File: src/rtl/systolic_feeder_if.sv
// Operand-load and edge-stream bundle between the register decode, the
// systolic feeder and the multiply array.
interface systolic_feeder_if #(
  parameter int MAX_DIM    = 4,
  parameter int DATA_WIDTH = 8,
  parameter int BUS_WIDTH  = 32,
  parameter int IDX_W      = $clog2(MAX_DIM)
);
  logic                          wr_en_i;
  logic                          wr_sel_i;
  logic [IDX_W-1:0]              wr_idx_i;
  logic [BUS_WIDTH-1:0]          wr_data_i;
  logic [IDX_W-1:0]              n_dim_i;
  logic [IDX_W-1:0]              k_dim_i;
  logic [IDX_W-1:0]              m_dim_i;
  logic                          start_i;
  logic [MAX_DIM*DATA_WIDTH-1:0] a_o;
  logic [MAX_DIM*DATA_WIDTH-1:0] b_o;
  logic                          valid_o;
  logic                          clr_acc_o;
  logic                          busy_o;
  logic                          done_o;
  logic                          load_err_o;

  modport master (
    output wr_en_i, wr_sel_i, wr_idx_i, wr_data_i,
    output n_dim_i, k_dim_i, m_dim_i, start_i,
    input  a_o, b_o, valid_o, clr_acc_o, busy_o, done_o, load_err_o
  );

  modport slave (
    input  wr_en_i, wr_sel_i, wr_idx_i, wr_data_i,
    input  n_dim_i, k_dim_i, m_dim_i, start_i,
    output a_o, b_o, valid_o, clr_acc_o, busy_o, done_o, load_err_o
  );
endinterface

File: src/rtl/systolic_feeder.sv
// Buffers A rows / B columns and streams them diagonally skewed into the
// west and north edges of an output-stationary systolic array.
module systolic_feeder #(
  parameter int MAX_DIM    = 4,
  parameter int DATA_WIDTH = 8,
  parameter int BUS_WIDTH  = 32,
  parameter int IDX_W      = $clog2(MAX_DIM)
) (
  input  logic               clk_i,
  input  logic               rst_i,
  systolic_feeder_if.slave   bus
);
  localparam int VEC_W = MAX_DIM * DATA_WIDTH;
  localparam int CW    = IDX_W + 2;
  localparam logic [CW-1:0] FEED_TAIL  = CW'(MAX_DIM - 1);
  localparam logic [CW-1:0] DRAIN_LAST = CW'(MAX_DIM - 2);
  localparam logic [CW-1:0] ONE        = CW'(1);

  typedef enum logic [1:0] {S_IDLE, S_FEED, S_DRAIN, S_DONE} state_t;

  state_t            state_q, state_d;
  logic [CW-1:0]     t_q, t_d;
  logic [IDX_W-1:0]  n_q, n_d, k_q, k_d, m_q, m_d;

  logic [DATA_WIDTH-1:0] a_buf_q [MAX_DIM][MAX_DIM];
  logic [DATA_WIDTH-1:0] a_buf_d [MAX_DIM][MAX_DIM];
  logic [DATA_WIDTH-1:0] b_buf_q [MAX_DIM][MAX_DIM];
  logic [DATA_WIDTH-1:0] b_buf_d [MAX_DIM][MAX_DIM];

  logic [VEC_W-1:0]  a_q, a_d, b_q, b_d;
  logic              valid_q, valid_d;
  logic              clr_q, clr_d;
  logic              busy_q, busy_d;
  logic              done_q, done_d;
  logic              load_err_q, load_err_d;

  logic              start_ok;
  logic              wr_ok;
  logic              idx_in_range;

  assign idx_in_range = (32'(bus.wr_idx_i) < MAX_DIM);

  // Dimensions are taken straight from the inputs on the start cycle so the
  // first FEED beat (registered at that same edge) is already masked.
  always_comb begin
    start_ok   = bus.start_i && (state_q == S_IDLE);
    wr_ok      = bus.wr_en_i && (state_q == S_IDLE) && !bus.start_i;
    state_d    = state_q;
    t_d        = t_q;
    n_d        = n_q;
    k_d        = k_q;
    m_d        = m_q;
    case (state_q)
      S_IDLE: begin
        if (bus.start_i) begin
          state_d = S_FEED;
          t_d     = '0;
          n_d     = bus.n_dim_i;
          k_d     = bus.k_dim_i;
          m_d     = bus.m_dim_i;
        end
      end
      S_FEED: begin
        if (t_q == ({2'b00, k_q} + FEED_TAIL)) begin
          state_d = S_DRAIN;
          t_d     = '0;
        end else begin
          t_d = t_q + ONE;
        end
      end
      S_DRAIN: begin
        if (t_q == DRAIN_LAST) begin
          state_d = S_DONE;
          t_d     = '0;
        end else begin
          t_d = t_q + ONE;
        end
      end
      S_DONE:  state_d = S_IDLE;
      default: state_d = S_IDLE;
    endcase
    valid_d    = (state_d == S_FEED) || (state_d == S_DRAIN);
    busy_d     = valid_d;
    clr_d      = start_ok;
    done_d     = (state_d == S_DONE);
    load_err_d = bus.wr_en_i && !wr_ok;
  end

  always_comb begin
    a_buf_d = a_buf_q;
    b_buf_d = b_buf_q;
    if (wr_ok && idx_in_range) begin
      for (int k = 0; k < MAX_DIM; k++) begin
        if (!bus.wr_sel_i)
          a_buf_d[bus.wr_idx_i][k] = bus.wr_data_i[k*DATA_WIDTH +: DATA_WIDTH];
        else
          b_buf_d[bus.wr_idx_i][k] = bus.wr_data_i[k*DATA_WIDTH +: DATA_WIDTH];
      end
    end
  end

  // Lane gi sees element (t - gi) of its row/column: this is the skew.
  for (genvar gi = 0; gi < MAX_DIM; gi++) begin : g_lane
    localparam logic [CW-1:0] LANE = CW'(gi);
    logic [CW-1:0]         off;
    logic                  in_win;
    logic [DATA_WIDTH-1:0] a_el;
    logic [DATA_WIDTH-1:0] b_el;

    always_comb begin
      off    = t_d - LANE;
      in_win = (state_d == S_FEED) && (t_d >= LANE) && (off <= {2'b00, k_d});
      a_el   = '0;
      b_el   = '0;
      if (in_win && (LANE <= {2'b00, n_d}))
        a_el = a_buf_q[gi][off[IDX_W-1:0]];
      if (in_win && (LANE <= {2'b00, m_d}))
        b_el = b_buf_q[gi][off[IDX_W-1:0]];
    end

    assign a_d[gi*DATA_WIDTH +: DATA_WIDTH] = a_el;
    assign b_d[gi*DATA_WIDTH +: DATA_WIDTH] = b_el;
  end

  if (BUS_WIDTH > VEC_W) begin : g_wide_bus
    logic unused_hi;
    assign unused_hi = ^bus.wr_data_i[BUS_WIDTH-1:VEC_W];
  end

  always_ff @(posedge clk_i) begin
    if (rst_i) begin
      state_q    <= S_IDLE;
      t_q        <= '0;
      n_q        <= '0;
      k_q        <= '0;
      m_q        <= '0;
      a_q        <= '0;
      b_q        <= '0;
      valid_q    <= 1'b0;
      clr_q      <= 1'b0;
      busy_q     <= 1'b0;
      done_q     <= 1'b0;
      load_err_q <= 1'b0;
      for (int r = 0; r < MAX_DIM; r++) begin
        for (int c = 0; c < MAX_DIM; c++) begin
          a_buf_q[r][c] <= '0;
          b_buf_q[r][c] <= '0;
        end
      end
    end else begin
      state_q    <= state_d;
      t_q        <= t_d;
      n_q        <= n_d;
      k_q        <= k_d;
      m_q        <= m_d;
      a_q        <= a_d;
      b_q        <= b_d;
      valid_q    <= valid_d;
      clr_q      <= clr_d;
      busy_q     <= busy_d;
      done_q     <= done_d;
      load_err_q <= load_err_d;
      a_buf_q    <= a_buf_d;
      b_buf_q    <= b_buf_d;
    end
  end

  assign bus.a_o        = a_q;
  assign bus.b_o        = b_q;
  assign bus.valid_o    = valid_q;
  assign bus.clr_acc_o  = clr_q;
  assign bus.busy_o     = busy_q;
  assign bus.done_o     = done_q;
  assign bus.load_err_o = load_err_q;
endmodule

File: src/flat_wrapper.sv
// flat-port wrapper written by rule: the top's interface ports become plain ports
module systolic_feeder_flat 
#(
  parameter int MAX_DIM    = 4,
  parameter int DATA_WIDTH = 8,
  parameter int BUS_WIDTH  = 32,
  parameter int IDX_W      = $clog2(MAX_DIM)
)
  (clk_i, rst_i, bus_wr_en_i, bus_wr_sel_i, bus_wr_idx_i, bus_wr_data_i, bus_n_dim_i, bus_k_dim_i, bus_m_dim_i, bus_start_i, bus_a_o, bus_b_o, bus_valid_o, bus_clr_acc_o, bus_busy_o, bus_done_o, bus_load_err_o);
  systolic_feeder_if #(.MAX_DIM(MAX_DIM), .DATA_WIDTH(DATA_WIDTH), .BUS_WIDTH(BUS_WIDTH), .IDX_W(IDX_W)) bus_i ();
  input  logic clk_i;
  input  logic rst_i;
  input wire logic [$bits(bus_i.wr_en_i)-1:0] bus_wr_en_i;
  input wire logic [$bits(bus_i.wr_sel_i)-1:0] bus_wr_sel_i;
  input wire logic [$bits(bus_i.wr_idx_i)-1:0] bus_wr_idx_i;
  input wire logic [$bits(bus_i.wr_data_i)-1:0] bus_wr_data_i;
  input wire logic [$bits(bus_i.n_dim_i)-1:0] bus_n_dim_i;
  input wire logic [$bits(bus_i.k_dim_i)-1:0] bus_k_dim_i;
  input wire logic [$bits(bus_i.m_dim_i)-1:0] bus_m_dim_i;
  input wire logic [$bits(bus_i.start_i)-1:0] bus_start_i;
  output wire logic [$bits(bus_i.a_o)-1:0] bus_a_o;
  output wire logic [$bits(bus_i.b_o)-1:0] bus_b_o;
  output wire logic [$bits(bus_i.valid_o)-1:0] bus_valid_o;
  output wire logic [$bits(bus_i.clr_acc_o)-1:0] bus_clr_acc_o;
  output wire logic [$bits(bus_i.busy_o)-1:0] bus_busy_o;
  output wire logic [$bits(bus_i.done_o)-1:0] bus_done_o;
  output wire logic [$bits(bus_i.load_err_o)-1:0] bus_load_err_o;
  assign bus_i.wr_en_i = bus_wr_en_i;
  assign bus_i.wr_sel_i = bus_wr_sel_i;
  assign bus_i.wr_idx_i = bus_wr_idx_i;
  assign bus_i.wr_data_i = bus_wr_data_i;
  assign bus_i.n_dim_i = bus_n_dim_i;
  assign bus_i.k_dim_i = bus_k_dim_i;
  assign bus_i.m_dim_i = bus_m_dim_i;
  assign bus_i.start_i = bus_start_i;
  assign bus_a_o = bus_i.a_o;
  assign bus_b_o = bus_i.b_o;
  assign bus_valid_o = bus_i.valid_o;
  assign bus_clr_acc_o = bus_i.clr_acc_o;
  assign bus_busy_o = bus_i.busy_o;
  assign bus_done_o = bus_i.done_o;
  assign bus_load_err_o = bus_i.load_err_o;
  systolic_feeder #(.MAX_DIM(MAX_DIM), .DATA_WIDTH(DATA_WIDTH), .BUS_WIDTH(BUS_WIDTH), .IDX_W(IDX_W)) u_core (.clk_i(clk_i), .rst_i(rst_i), .bus(bus_i));
endmodule
File: config.mk
export PLATFORM = ihp-sg13g2
export DESIGN_NAME = systolic_feeder_flat
export DESIGN_NICKNAME = d
export VERILOG_FILES = /design/src/rtl/systolic_feeder_if.sv /design/src/rtl/systolic_feeder.sv /design/src/flat_wrapper.sv
export SDC_FILE = /design/constraint.sdc
export NUM_CORES = 1
export LEC_CHECK = 0
export ABC_CLOCK_PERIOD_IN_PS = 3800
export BUFFER_PORTS_ARGS = -buffer_cell sg13g2_buf_2
export CORE_ASPECT_RATIO = 1.1
export CORE_MARGIN = 20
export CORE_UTILIZATION = 55
export CTS_CLUSTER_SIZE = 6
export DETAILED_ROUTE_END_ITERATION = 16
export PLACE_DENSITY = 0.76
export SLEW_MARGIN = 20
export SYNTH_ARGS = -nofsm -noshare
export SYNTH_HDL_FRONTEND = slang
export SYNTH_SLANG_ARGS = --single-unit
export TNS_END_PERCENT = 30
File: constraint.sdc
create_clock -name clk_i -period 3.8 [get_ports clk_i]
set_input_delay 0.38 -clock clk_i [delete_from_list [all_inputs] [get_ports clk_i]]
set_output_delay 0.38 -clock clk_i [all_outputs]
set_load 0.02 [all_outputs]
==> key figures, run 1 <==
GRT
  • Total Routing Usage GR: 11.1%
  • First-pass GRT wire length: 95300 um
  • Number of global-route vias before repair: 12.9k
  • Initial antenna violation count: 0
  • Gr ovfl total: 0
  • Pin count of the biggest net entering global routing: 9

Hold path
  • Worst hold path class: in2reg
  • Hold Startpoint: bus_wr_en_i

Logic synthesis
  • Post-Syn Area: 0.0298 mm2
  • Library cells used by synthesis: 33
  • Synthesis Warnings: 1
  • FF+latch count, synth: between 300 and 400
  • Post-Syn Instances: approximately 1.8k
  • Top cell type's share of synthesized area: 55.2%
  • Main synth FF type: dfrbpq_1
  • Synth area leader: dfrbpq_1
  • Dominant cells by area after synthesis: dfrbpq_1, nand2_1, a21oi_1
  • Seq/Total Area, Yosys: 55.2%
  • Avg Inst Size Synth: between 15 and 20 um2

Setup path
  • CP most frequent cell: buf_1
  • CP Class: reg2reg
  • Critical path data arrival time: 2820 ps
  • Crit Path Max Fanout: 8
  • Cells on worst reg2reg path: 10
  • Worst Setup End Kind: register
  • Type of origin of the critical path: register
  • Largest stage delay on the critical path: 370 ps
  • Crit Reg-Reg Startpoint: u_core.t_q[1]
  • Crit-path cells: buf_1 > or2_1 > nor2_1 > a221oi_1 > o21ai_1 > buf_1 > buf_1 > buf_1 > mux4_1 > nor3_1
  • Setup crit start: u_core.t_q[1]
  • Slowest-stage cell, CP: buf_1
  • CP top delay family: buffers and inverters
  • WP data required: slightly below 4000 ps
  • Crit path buffers/inverters: 4
  • Worst flop-to-flop path endpoint: u_core.bus.a_o[26]
  • Critical path endpoint: u_core.bus.a_o[26]
  • R2r setup slk: 1160 ps
  • CP Depth: 10

Floorplan
  • Tapcells inserted: 0
  • Ports: 114
  • Die Ht: 284 um
  • Std-Cell Rows: 63
  • Initial Util: 56.5%
  • Core area: 0.0527 mm2
  • Die width: 262 um
  • Die area: 0.0744 mm2

Cells and area
  • Register area: around 0.016 mm2
  • Final #Nets: 2299
  • Number of fill cells: roughly 2.5k
  • Cell Count, Final, Fillers Out: around 2.3k
  • Diodes inserted: 0
  • Share of layout cells above drive strength 1: 8.57%
  • Fin area: 0.0355 mm2
  • Most frequent cells in the layout: nand2_1, dfrbpq_1, tiehi
  • Area growth, synth to finish: 19.2%
  • Commonest non-fill, non-tap cell in the layout: nand2_1
  • Multi-input gate area: 0.0107 mm2

Timing
  • Slew Viols, Final: 0
  • Pins over their fanout limit: 0
  • Hold WS: 220 ps
  • Final hold vios: 0
  • Fin crit period: 2640 ps
  • Peak Freq: 378 MHz
  • Tcrit/Tclk final: 69.6%
  • RSZ-0062 raised after global routing: false
  • Worst relative slew slack: 74.8%
  • Final setup fails: 0
  • Final worst slack: 1160 ps
  • Least-Margin Pin Slew: 631 ps
  • Clock Skew: 16.1 ps
  • Setup Total Neg Slack: 0 ps

Placement
  • HPWL Detailed: approximately 46000 um
  • Placed Area: 0.0328 mm2
  • Pre-CTS WS: 1210 ps
  • Buffers added on ports: ~110
  • RD Place Congestion: 0.502
  • Placed cell count: 2187

Pwr
  • Leakage power total: between 1 and 1.5 uW
  • Worst vdd ir: 5740 uV
  • Pwr Density: 248 mW/mm2

Detailed routing
  • Post-route antenna net violation count: 0
  • Wire length per cell: approximately 28 um
  • DRC violations left: 0
  • Routed WL: 63600 um
  • Starting DRT DRC Count: 855
  • Vias per cell: 5.75
  • Via count: 12.9k
  • TritonRoute pass-1 iters: 5

Clocking
  • Hold_buf cts: 0
  • Num CTS Buffers: 65
  • Resized Gates After CTS: 0
  • # Post-CTS Setup Buffers: 0
  • Maximum root-to-sink buffer count: 3
  • Clock root cell: buf_8
  • Clk slew on worst S/H paths: ~30 ps
  • Worst-Skew Late Latency: 340 ps
  • H-tree Lvls: 3
  • CTS tree: done
  • Clk sinks: 336

Flow run
  • Max cap viols: 0

Status
  • Run status: finished, final reports clean
## cell usage after synthesis (10+ instances only)
| cell type | number |
|---|---|
| a21oi_1 | 282 |
| and2_1 | 10 |
| inv_1 | 200 |
| nor3_2 | 12 |
| dfrbpq_1 | 336 |
| nor2_1 | 21 |
| mux4_1 | 64 |
| nor3_1 | 31 |
| nor2b_1 | 22 |
| nand2_1 | 530 |
| or2_1 | 14 |
| o21ai_1 | 13 |
| buf_1 | 129 |
| buf_2 | 19 |
## tightest hold or removal path, stage by stage
cell and delay [ps]:
buf_2 70, inv_1 40, nor3_1 40
## where the power goes
group          internal [uW]  switching (uW)  total, uW
Sequential              4840            14.0       4860
Clock                   2300            1110       3400
Combinational            248             300        549
## registers in the layout, summed over array words and instances (netlist names)
name                   count
u_core.bus.clr_acc_o       1
u_core.m_q                 2
u_core.a_buf_q           128
u_core.n_q                 2
u_core.t_q                 4
u_core.bus.a_o            32
u_core.bus.b_o            32
u_core.state_q             2
u_core.k_q                 2
u_core.bus.valid_o         1
u_core.bus.done_o          1
u_core.b_buf_q           128
u_core.bus.load_err_o      1
## logic make-up after synthesis
| group | count (synthesis) | synth area share, % |
|---|---|---|
| muxes | 69 | 8.49 |
| DFF | 336 | 55.2 |
| other | 1 | 0.0244 |
| buffers and inverters | 366 | 8.82 |
| xor gates and xnor gates | 2 | 0.0974 |
| and+or+nand+nor | 676 | 17.7 |
| AOI/OAI and AO/OA | 309 | 9.61 |
## per-stage QoR
stage | total power [uW] | util, %
2_1_floorplan | 5330 | -
3_3_place_gp | 5420 | 62.2
3_5_place_dp | 5430 | 62.2
4_1_cts | 8800 | 67.4
5_1_grt | 8980 | 67.4
6_report | 8810 | 67.4
## layout make-up
cell class                 count  area share [%]
clock buffer                  65            7.75
inverter                     200            3.06
multi-input combinational   1056            30.1
sequential                   336            46.3
tie                          336            6.86
timing repair buffer         259            5.87
## per-layer routing
layer   global-route usage, %  vias to the layer above  wire, um
Metal5                      0                        -        93
Metal1                      -                     6623         -
Metal2                   28.2                     5892     33100
Metal4                  0.331                       11      3000
Metal3                   17.1                      421     27400
## worst min path at each step
stage / endpoint / slack (ps) / cells after the start
2_1_floorplan: u_core.a_buf_q[100] / 280 / 2
3_5_place_dp: u_core.a_buf_q[34] / 290 / 2
5_1_grt: u_core.bus.load_err_o / 190 / 3
4_1_cts: u_core.bus.load_err_o / 190 / 3
6_report: u_core.bus.load_err_o / 220 / 3
3_3_place_gp: u_core.b_buf_q[2] / 290 / 2
Note: power is estimated with default switching activity, not from simulation.
==> run 2, diff against run 1 <==
Settings changed: ABC_CLOCK_PERIOD_IN_PS 3800 to 2400, CORE_UTILIZATION 55 to 54, PLACE_DENSITY 0.76 to 0.78.
Clock period 3.8 ns to 2.4 ns, I/O delays scaled along.
==> run 2 against run 1 <==
  * Final area rose by 0.60%
  * Core utilization decreased by 1.4 points
  * Flip-flop and latch count unchanged
  * Combinational power increased by 61%
  * Power grew 58%
  * Sequential share of layout area fell by 0.28 points
  * Clock skew shrank 5.1 ps
  * Global-route usage is 0.064 points higher
  * Hold slack worse by 140 ps
  * Non-clock buffer count increased by 21
  * Critical endpoint is now u_core.bus.a_o[23]
==> key figures, run 2 (synthesis gave the netlist of run 1 again) <==
Clocking
  • Clk sinks: ~340
  • Worst-Skew Late Latency: 330 ps
  • H-tree Lvls: 3
  • CTS tree: done
  • Num CTS Buffers: 65
  • Maximum root-to-sink buffer count: 3
  • Clock root cell: buf_8
  • # Post-CTS Setup Buffers: 0
  • Clk slew on worst S/H paths: approximately 30 ps

Placement
  • HPWL Detailed: 46800 um
  • Placed Area: 0.0330 mm2
  • RD Place Congestion: 0.485
  • Buffers added on ports: approximately 110
  • Pre-CTS WS: -0.524 ps

Setup path
  • WP data required: 2570 ps
  • Worst Setup End Kind: register
  • Type of origin of the critical path: register
  • R2r setup slk: 170 ps
  • Critical path endpoint: u_core.bus.a_o[23]
  • Slowest-stage cell, CP: buf_1
  • Largest stage delay on the critical path: around 290 ps
  • Crit-path cells: buf_2 > nand3b_1 > o21ai_1 > a221oi_1 > o21ai_1 > buf_4 > buf_2 > buf_1 > mux4_1 > nor3_1
  • CP top delay family: buffers and inverters
  • Crit path buffers/inverters: 4
  • Worst flop-to-flop path endpoint: u_core.bus.a_o[23]
  • Crit Path Max Fanout: 8
  • CP Depth: 10
  • Crit Reg-Reg Startpoint: u_core.t_q[1]
  • CP Class: reg2reg
  • Critical path data arrival time: 2400 ps
  • Cells on worst reg2reg path: 10
  • Setup crit start: u_core.t_q[1]

Status
  • Run status: finished, final reports clean

Timing
  • Setup Total Neg Slack: 0 ps
  • Worst relative slew slack: 77.9%
  • Final hold vios: 0
  • Peak Freq: 448 MHz
  • RSZ-0062 raised after global routing: false
  • Tcrit/Tclk final: 93.0%
  • Least-Margin Pin Slew: 555 ps
  • Final setup fails: 0
  • Fin crit period: 2230 ps
  • Final worst slack: 168 ps
  • Pins over their fanout limit: 0
  • Clock Skew: 11.0 ps
  • Slew Viols, Final: 0

Floorplan
  • Die width: ~260 um
  • Ports: 114
  • Initial Util: 55.1%
  • Die Ht: between 200 and 300 um
  • Die area: 0.0756 mm2
  • Std-Cell Rows: 64
  • Tapcells inserted: 0
  • Core area: roughly 0.054 mm2

Flow run
  • Max cap viols: 0

GRT
  • Total Routing Usage GR: 11.2%
  • First-pass GRT wire length: around 97000 um
  • Number of global-route vias before repair: 12.9k
  • Gr ovfl total: 0
  • Pin count of the biggest net entering global routing: 9
  • Initial antenna violation count: 0

Pwr
  • Leakage power total: 1.34 uW
  • Pwr Density: 390 mW/mm2
  • Post-layout power: 13900 uW
  • Worst vdd ir: 11800 uV

Cells and area
  • Number of fill cells: 2574
  • Fin area: roughly 0.036 mm2
  • Final #Nets: 2320
  • Diodes inserted: 0
  • Area growth, synth to finish: 20.0%
  • Final Core Density: 66.0%
  • Commonest non-fill, non-tap cell in the layout: nand2_1
  • Top Registers: u_core.a_buf_q: 128 flops, u_core.b_buf_q: 128 flops
  • Most frequent cells in the layout: nand2_1, dfrbpq_1, tiehi
  • Share of layout cells above drive strength 1: 9.55%

Detailed routing
  • DRC violations left: 0
  • Via count: ~13k
  • TritonRoute pass-1 iters: 5
  • Post-route antenna net violation count: 0
  • Routed WL: approximately 65000 um
  • Vias per cell: 5.86
  • Wire length per cell: 28.4 um
  • Starting DRT DRC Count: 989

Hold path
  • Worst hold path class: in2reg
-- run 2: cell count changes in the layout (fill, tap and decap cells not counted), sizes merged --
cell / before / now
buf: 324 / 345
-- run 2: routing by layer --
metal,wire (um),up-vias,GRT usage [%]
Metal5,0,-,0
Metal2,34000,6161,29.3
Metal4,3680,0,0.265
Metal3,26900,502,16.5
Metal1,-,6660,-
-- run 2: worst register-to-register path, delay by kind of cell, from the launching register on --
| kind | cells | stage delay, ps |
|---|---|---|
| multiplexers | 1 | 210 |
| flip-flops | 1 | 230 |
| buffers and inverters | 4 | 860 |
| AND/OR/NAND/NOR | 2 | 240 |
| AO/OA/AOI/OAI | 3 | 550 |
-- run 2: what timing repair did --
| action | 4_1_cts | 5_1_grt |
|---|---|---|
| setup endpoints to repair | 2 | 16 |
| hold buffers | 0 | 0 |
| pin swaps | 0 | 0 |
| gates resized for setup | 1 | 3 |
-- run 2: power breakdown --
part / switching, uW / total (uW) / internal (uW)
Clock: 1740 / 5380 / 3640
Sequential: 22.5 / 7690 / 7670
Combinational: 481 / 882 / 401
Total: 2240 / 13900 / 11700
-- run 2: worst min path at each step --
stage | startpoint | end | slack [ps] | depth (start not counted)
2_1_floorplan | u_core.a_buf_q[100] | u_core.a_buf_q[100] | 280 | 2
4_1_cts | bus_wr_en_i | u_core.bus.load_err_o | 60 | 3
3_5_place_dp | u_core.b_buf_q[14] | u_core.b_buf_q[14] | 290 | 2
5_1_grt | bus_wr_en_i | u_core.bus.load_err_o | 60 | 3
6_report | bus_wr_en_i | u_core.bus.load_err_o | 80 | 3
3_3_place_gp | u_core.b_buf_q[5] | u_core.b_buf_q[5] | 290 | 2
-- run 2: metrics by stage --
stage,cells,hold slack [ps]
6_report,2273,80.6
5_1_grt,2273,55.1
4_1_cts,2273,56.5
3_5_place_dp,2208,290
3_3_place_gp,2207,286
2_1_floorplan,2094,277
-- run 2: area by class of cell --
type	count	area [um2]	share of cell area [%]
tie	336	2440	6.82
inverter	200	1090	3.05
clock buffer	65	2750	7.70
timing repair buffer	280	2300	6.43
sequential	336	16500	46.1
multi-input combinational	1056	10700	29.9
==> run 3, diff against run 2 <==
Settings changed: CTS_BUF_LIST from default to sg13g2_buf_16, GPL_TIMING_DRIVEN from default to 0.
==> run 3 against run 2 <==
  * The run now ends with setup timing unresolved
  * Sequential share of layout area shrank 1.3 points
  * Power grew 3.5%
  * Final area grew 3.0%
  * Count of clock-buffer cells in the layout is the same
  * First-iteration DRC count grew 10%
  * Via count grew 5.6%
  * Critical path depth grew 14
  * Flip-flop and latch count is the same
  * Maximum frequency shrank 7.8%
  * Global-route usage grew 1.1 points
  * Critical endpoint is now u_core.state_q[1]
  * Highest routed layer is now Metal5
==> key figures, run 3 (synthesis gave the netlist of run 1 again) <==
GRT
  • Initial antenna violation count: 0
  • Gr ovfl total: 0
  • Total Routing Usage GR: between 10% and 20%
  • Pin count of the biggest net entering global routing: 9
  • First-pass GRT wire length: 105000 um
  • Number of global-route vias before repair: 13.6k

Clocking
  • CTS tree: done
  • Clock root cell: buf_16
  • Num CTS Buffers: 65
  • Worst-Skew Late Latency: 280 ps
  • H-tree Lvls: 3
  • Hold_buf cts: 0
  • Clk slew on worst S/H paths: ~20 ps
  • Clk sinks: between 300 and 400
  • Maximum root-to-sink buffer count: 3

Pwr
  • Worst vdd ir: 5700 uV
  • Register share of total power: 53.3%
  • Switching pwr: 2360 uW
  • Leakage power total: 1.30 uW
  • Post-layout power: 14400 uW
  • Clock network power share: around two fifths
  • Net Sw Frac: roughly 16%
  • Logic pwr share: 7.0%
  • Pwr Density: 392 mW/mm2
  • Int Pwr: 12100 uW

Timing
  • Final worst slack: -20.3 ps
  • Pins over their fanout limit: 0
  • Final hold vios: 0
  • Setup Total Neg Slack: -20.3 ps
  • Slew Viols, Final: 0
  • Peak Freq: between 400 and 500 MHz
  • Final setup fails: 1
  • Hold WS: 136 ps
  • Worst relative slew slack: between 80 and 90%
  • Clock Skew: 9.27 ps
  • Fin crit period: 2420 ps
  • Tcrit/Tclk final: 101%
  • Least-Margin Pin Slew: 480 ps

Cells and area
  • Area growth, synth to finish: 23.5%
  • Share of layout cells above drive strength 1: 8.86%
  • Final #Nets: between 2k and 2.5k
  • Top Registers: u_core.a_buf_q: 128 flops, u_core.b_buf_q: 128 flops
  • Number of fill cells: about 2.5k
  • Most frequent cells in the layout: nand2_1, dfrbpq_1, tiehi
  • Commonest non-fill, non-tap cell in the layout: nand2_1
  • Diodes inserted: 0
  • Fin area: 0.0368 mm2

Detailed routing
  • Routed WL: about 72000 um
  • Vias per cell: 5.97
  • Starting DRT DRC Count: 1092
  • Via count: 14.1k
  • Metal4 WL post-DR: 6310 um
  • TritonRoute pass-1 iters: 5
  • Metal3 WL: 28900 um
  • Wire length per cell: 30.3 um
  • DRC violations left: 0
  • Post-route antenna net violation count: 0
  • Wl on Metal2: 36200 um

Floorplan
  • Core area: about 0.054 mm2
  • Ports: between 100 and 150
  • Die width: 264 um
  • Initial Util: 55.1%
  • Tapcells inserted: 0
  • Die Ht: 286 um
  • Die area: 0.0756 mm2
  • Std-Cell Rows: 64

Setup path
  • Crit Path Max Fanout: 8
  • Critical path data arrival time: roughly 2600 ps
  • CP Class: reg2reg
  • WP data required: 2560 ps
  • R2r setup slk: -20 ps
  • Worst flop-to-flop path endpoint: u_core.state_q[1]
  • Cells on worst reg2reg path: 24
  • Worst Setup End Kind: register
  • Crit Reg-Reg Startpoint: u_core.t_q[1]
  • Type of origin of the critical path: register

Status
  • Run status: finished, violations left
  • Failing checks: setup timing

Hold path
  • Hold Crit Depth: 3
  • Worst hold path class: in2reg
  • Hold Startpoint: bus_wr_en_i
  • Min-Delay Endpoint: u_core.bus.load_err_o

Placement
  • RD Place Congestion: a little under 0.5
  • Placed Area: 0.0337 mm2
  • Pre-CTS WS: -237 ps
  • Buffers added on ports: 77
  • HPWL Detailed: around 52000 um

Flow run
  • Max cap viols: 0
run 3: stage by stage:
stage,util (%),instances
floorplan,-,2094
global placement,60.8,2171
detailed placement,62.2,2272
CTS,67.7,2337
global route,68.0,2358
finish,68.0,2358
run 3: final cells by class:
type                    count  area [um2]  share of cell area [%]
plain buffers             166        1540                    4.18
clock buffers              65        2950                    8.01
inverters                 200        1090                    2.96
multi-input cells        1056       10700                    29.1
flip-flops and latches    336       16500                    44.7
tie cells                 336        2440                    6.63
repair buffers            199        1610                    4.37
run 3: repair_timing:
item / 4_1_cts / 5_1_grt
setup endpoints to repair: 27 / 31
gates cloned: 0 / 0
pin swaps: 0 / 2
endpoints found under the hold margin: 0 / 0
setup buffers: 0 / 21
resized for setup: 9 / 6
run 3: worst max-delay path, cell delays in order (launching register included):
cell and delay, ps:
dfrbpq_1 220, buf_4 120, buf_1 160, o21ai_1 130, a221oi_1 160, buf_2 140, buf_1 80, buf_1 80
buf_1 80, buf_1 60, buf_1 60, buf_1 60, buf_1 70, buf_1 70, buf_1 70, buf_1 70
buf_1 60, buf_1 70, buf_1 70, buf_1 80, buf_1 80, buf_1 70, buf_1 70, o21ai_1 80
and2_1 80
run 3: power groups by stage:
stage               registers (uW)  logic (uW)  clock network, uW
CTS                           7690         981               5730
finish                        7690        1010               5730
global placement              7740         911                  0
detailed placement            7740         977                  0
floorplan                     7740         706                  0
global route                  7690        1070               5930
run 3: layer usage:
metal   share of wire, %  GRT usage (%)
Metal2                51           31.7
Metal3                40           17.9
Metal4               8.8           1.22
Metal5              0.14              0
run 3: worst max path at each step:
stage / start / to / slack, ps / cells after the start
global route: u_core.t_q[1] / u_core.state_q[1] / -90 / 24
CTS: u_core.t_q[0] / u_core.bus.b_o[23] / 1 / 14
detailed placement: u_core.state_q[0] / u_core.bus.b_o[21] / -240 / 13
floorplan: u_core.k_q[0] / u_core.bus.a_o[27] / 910 / 9
finish: u_core.t_q[1] / u_core.state_q[1] / -20 / 24
global placement: u_core.k_q[0] / u_core.bus.a_o[23] / 440 / 8
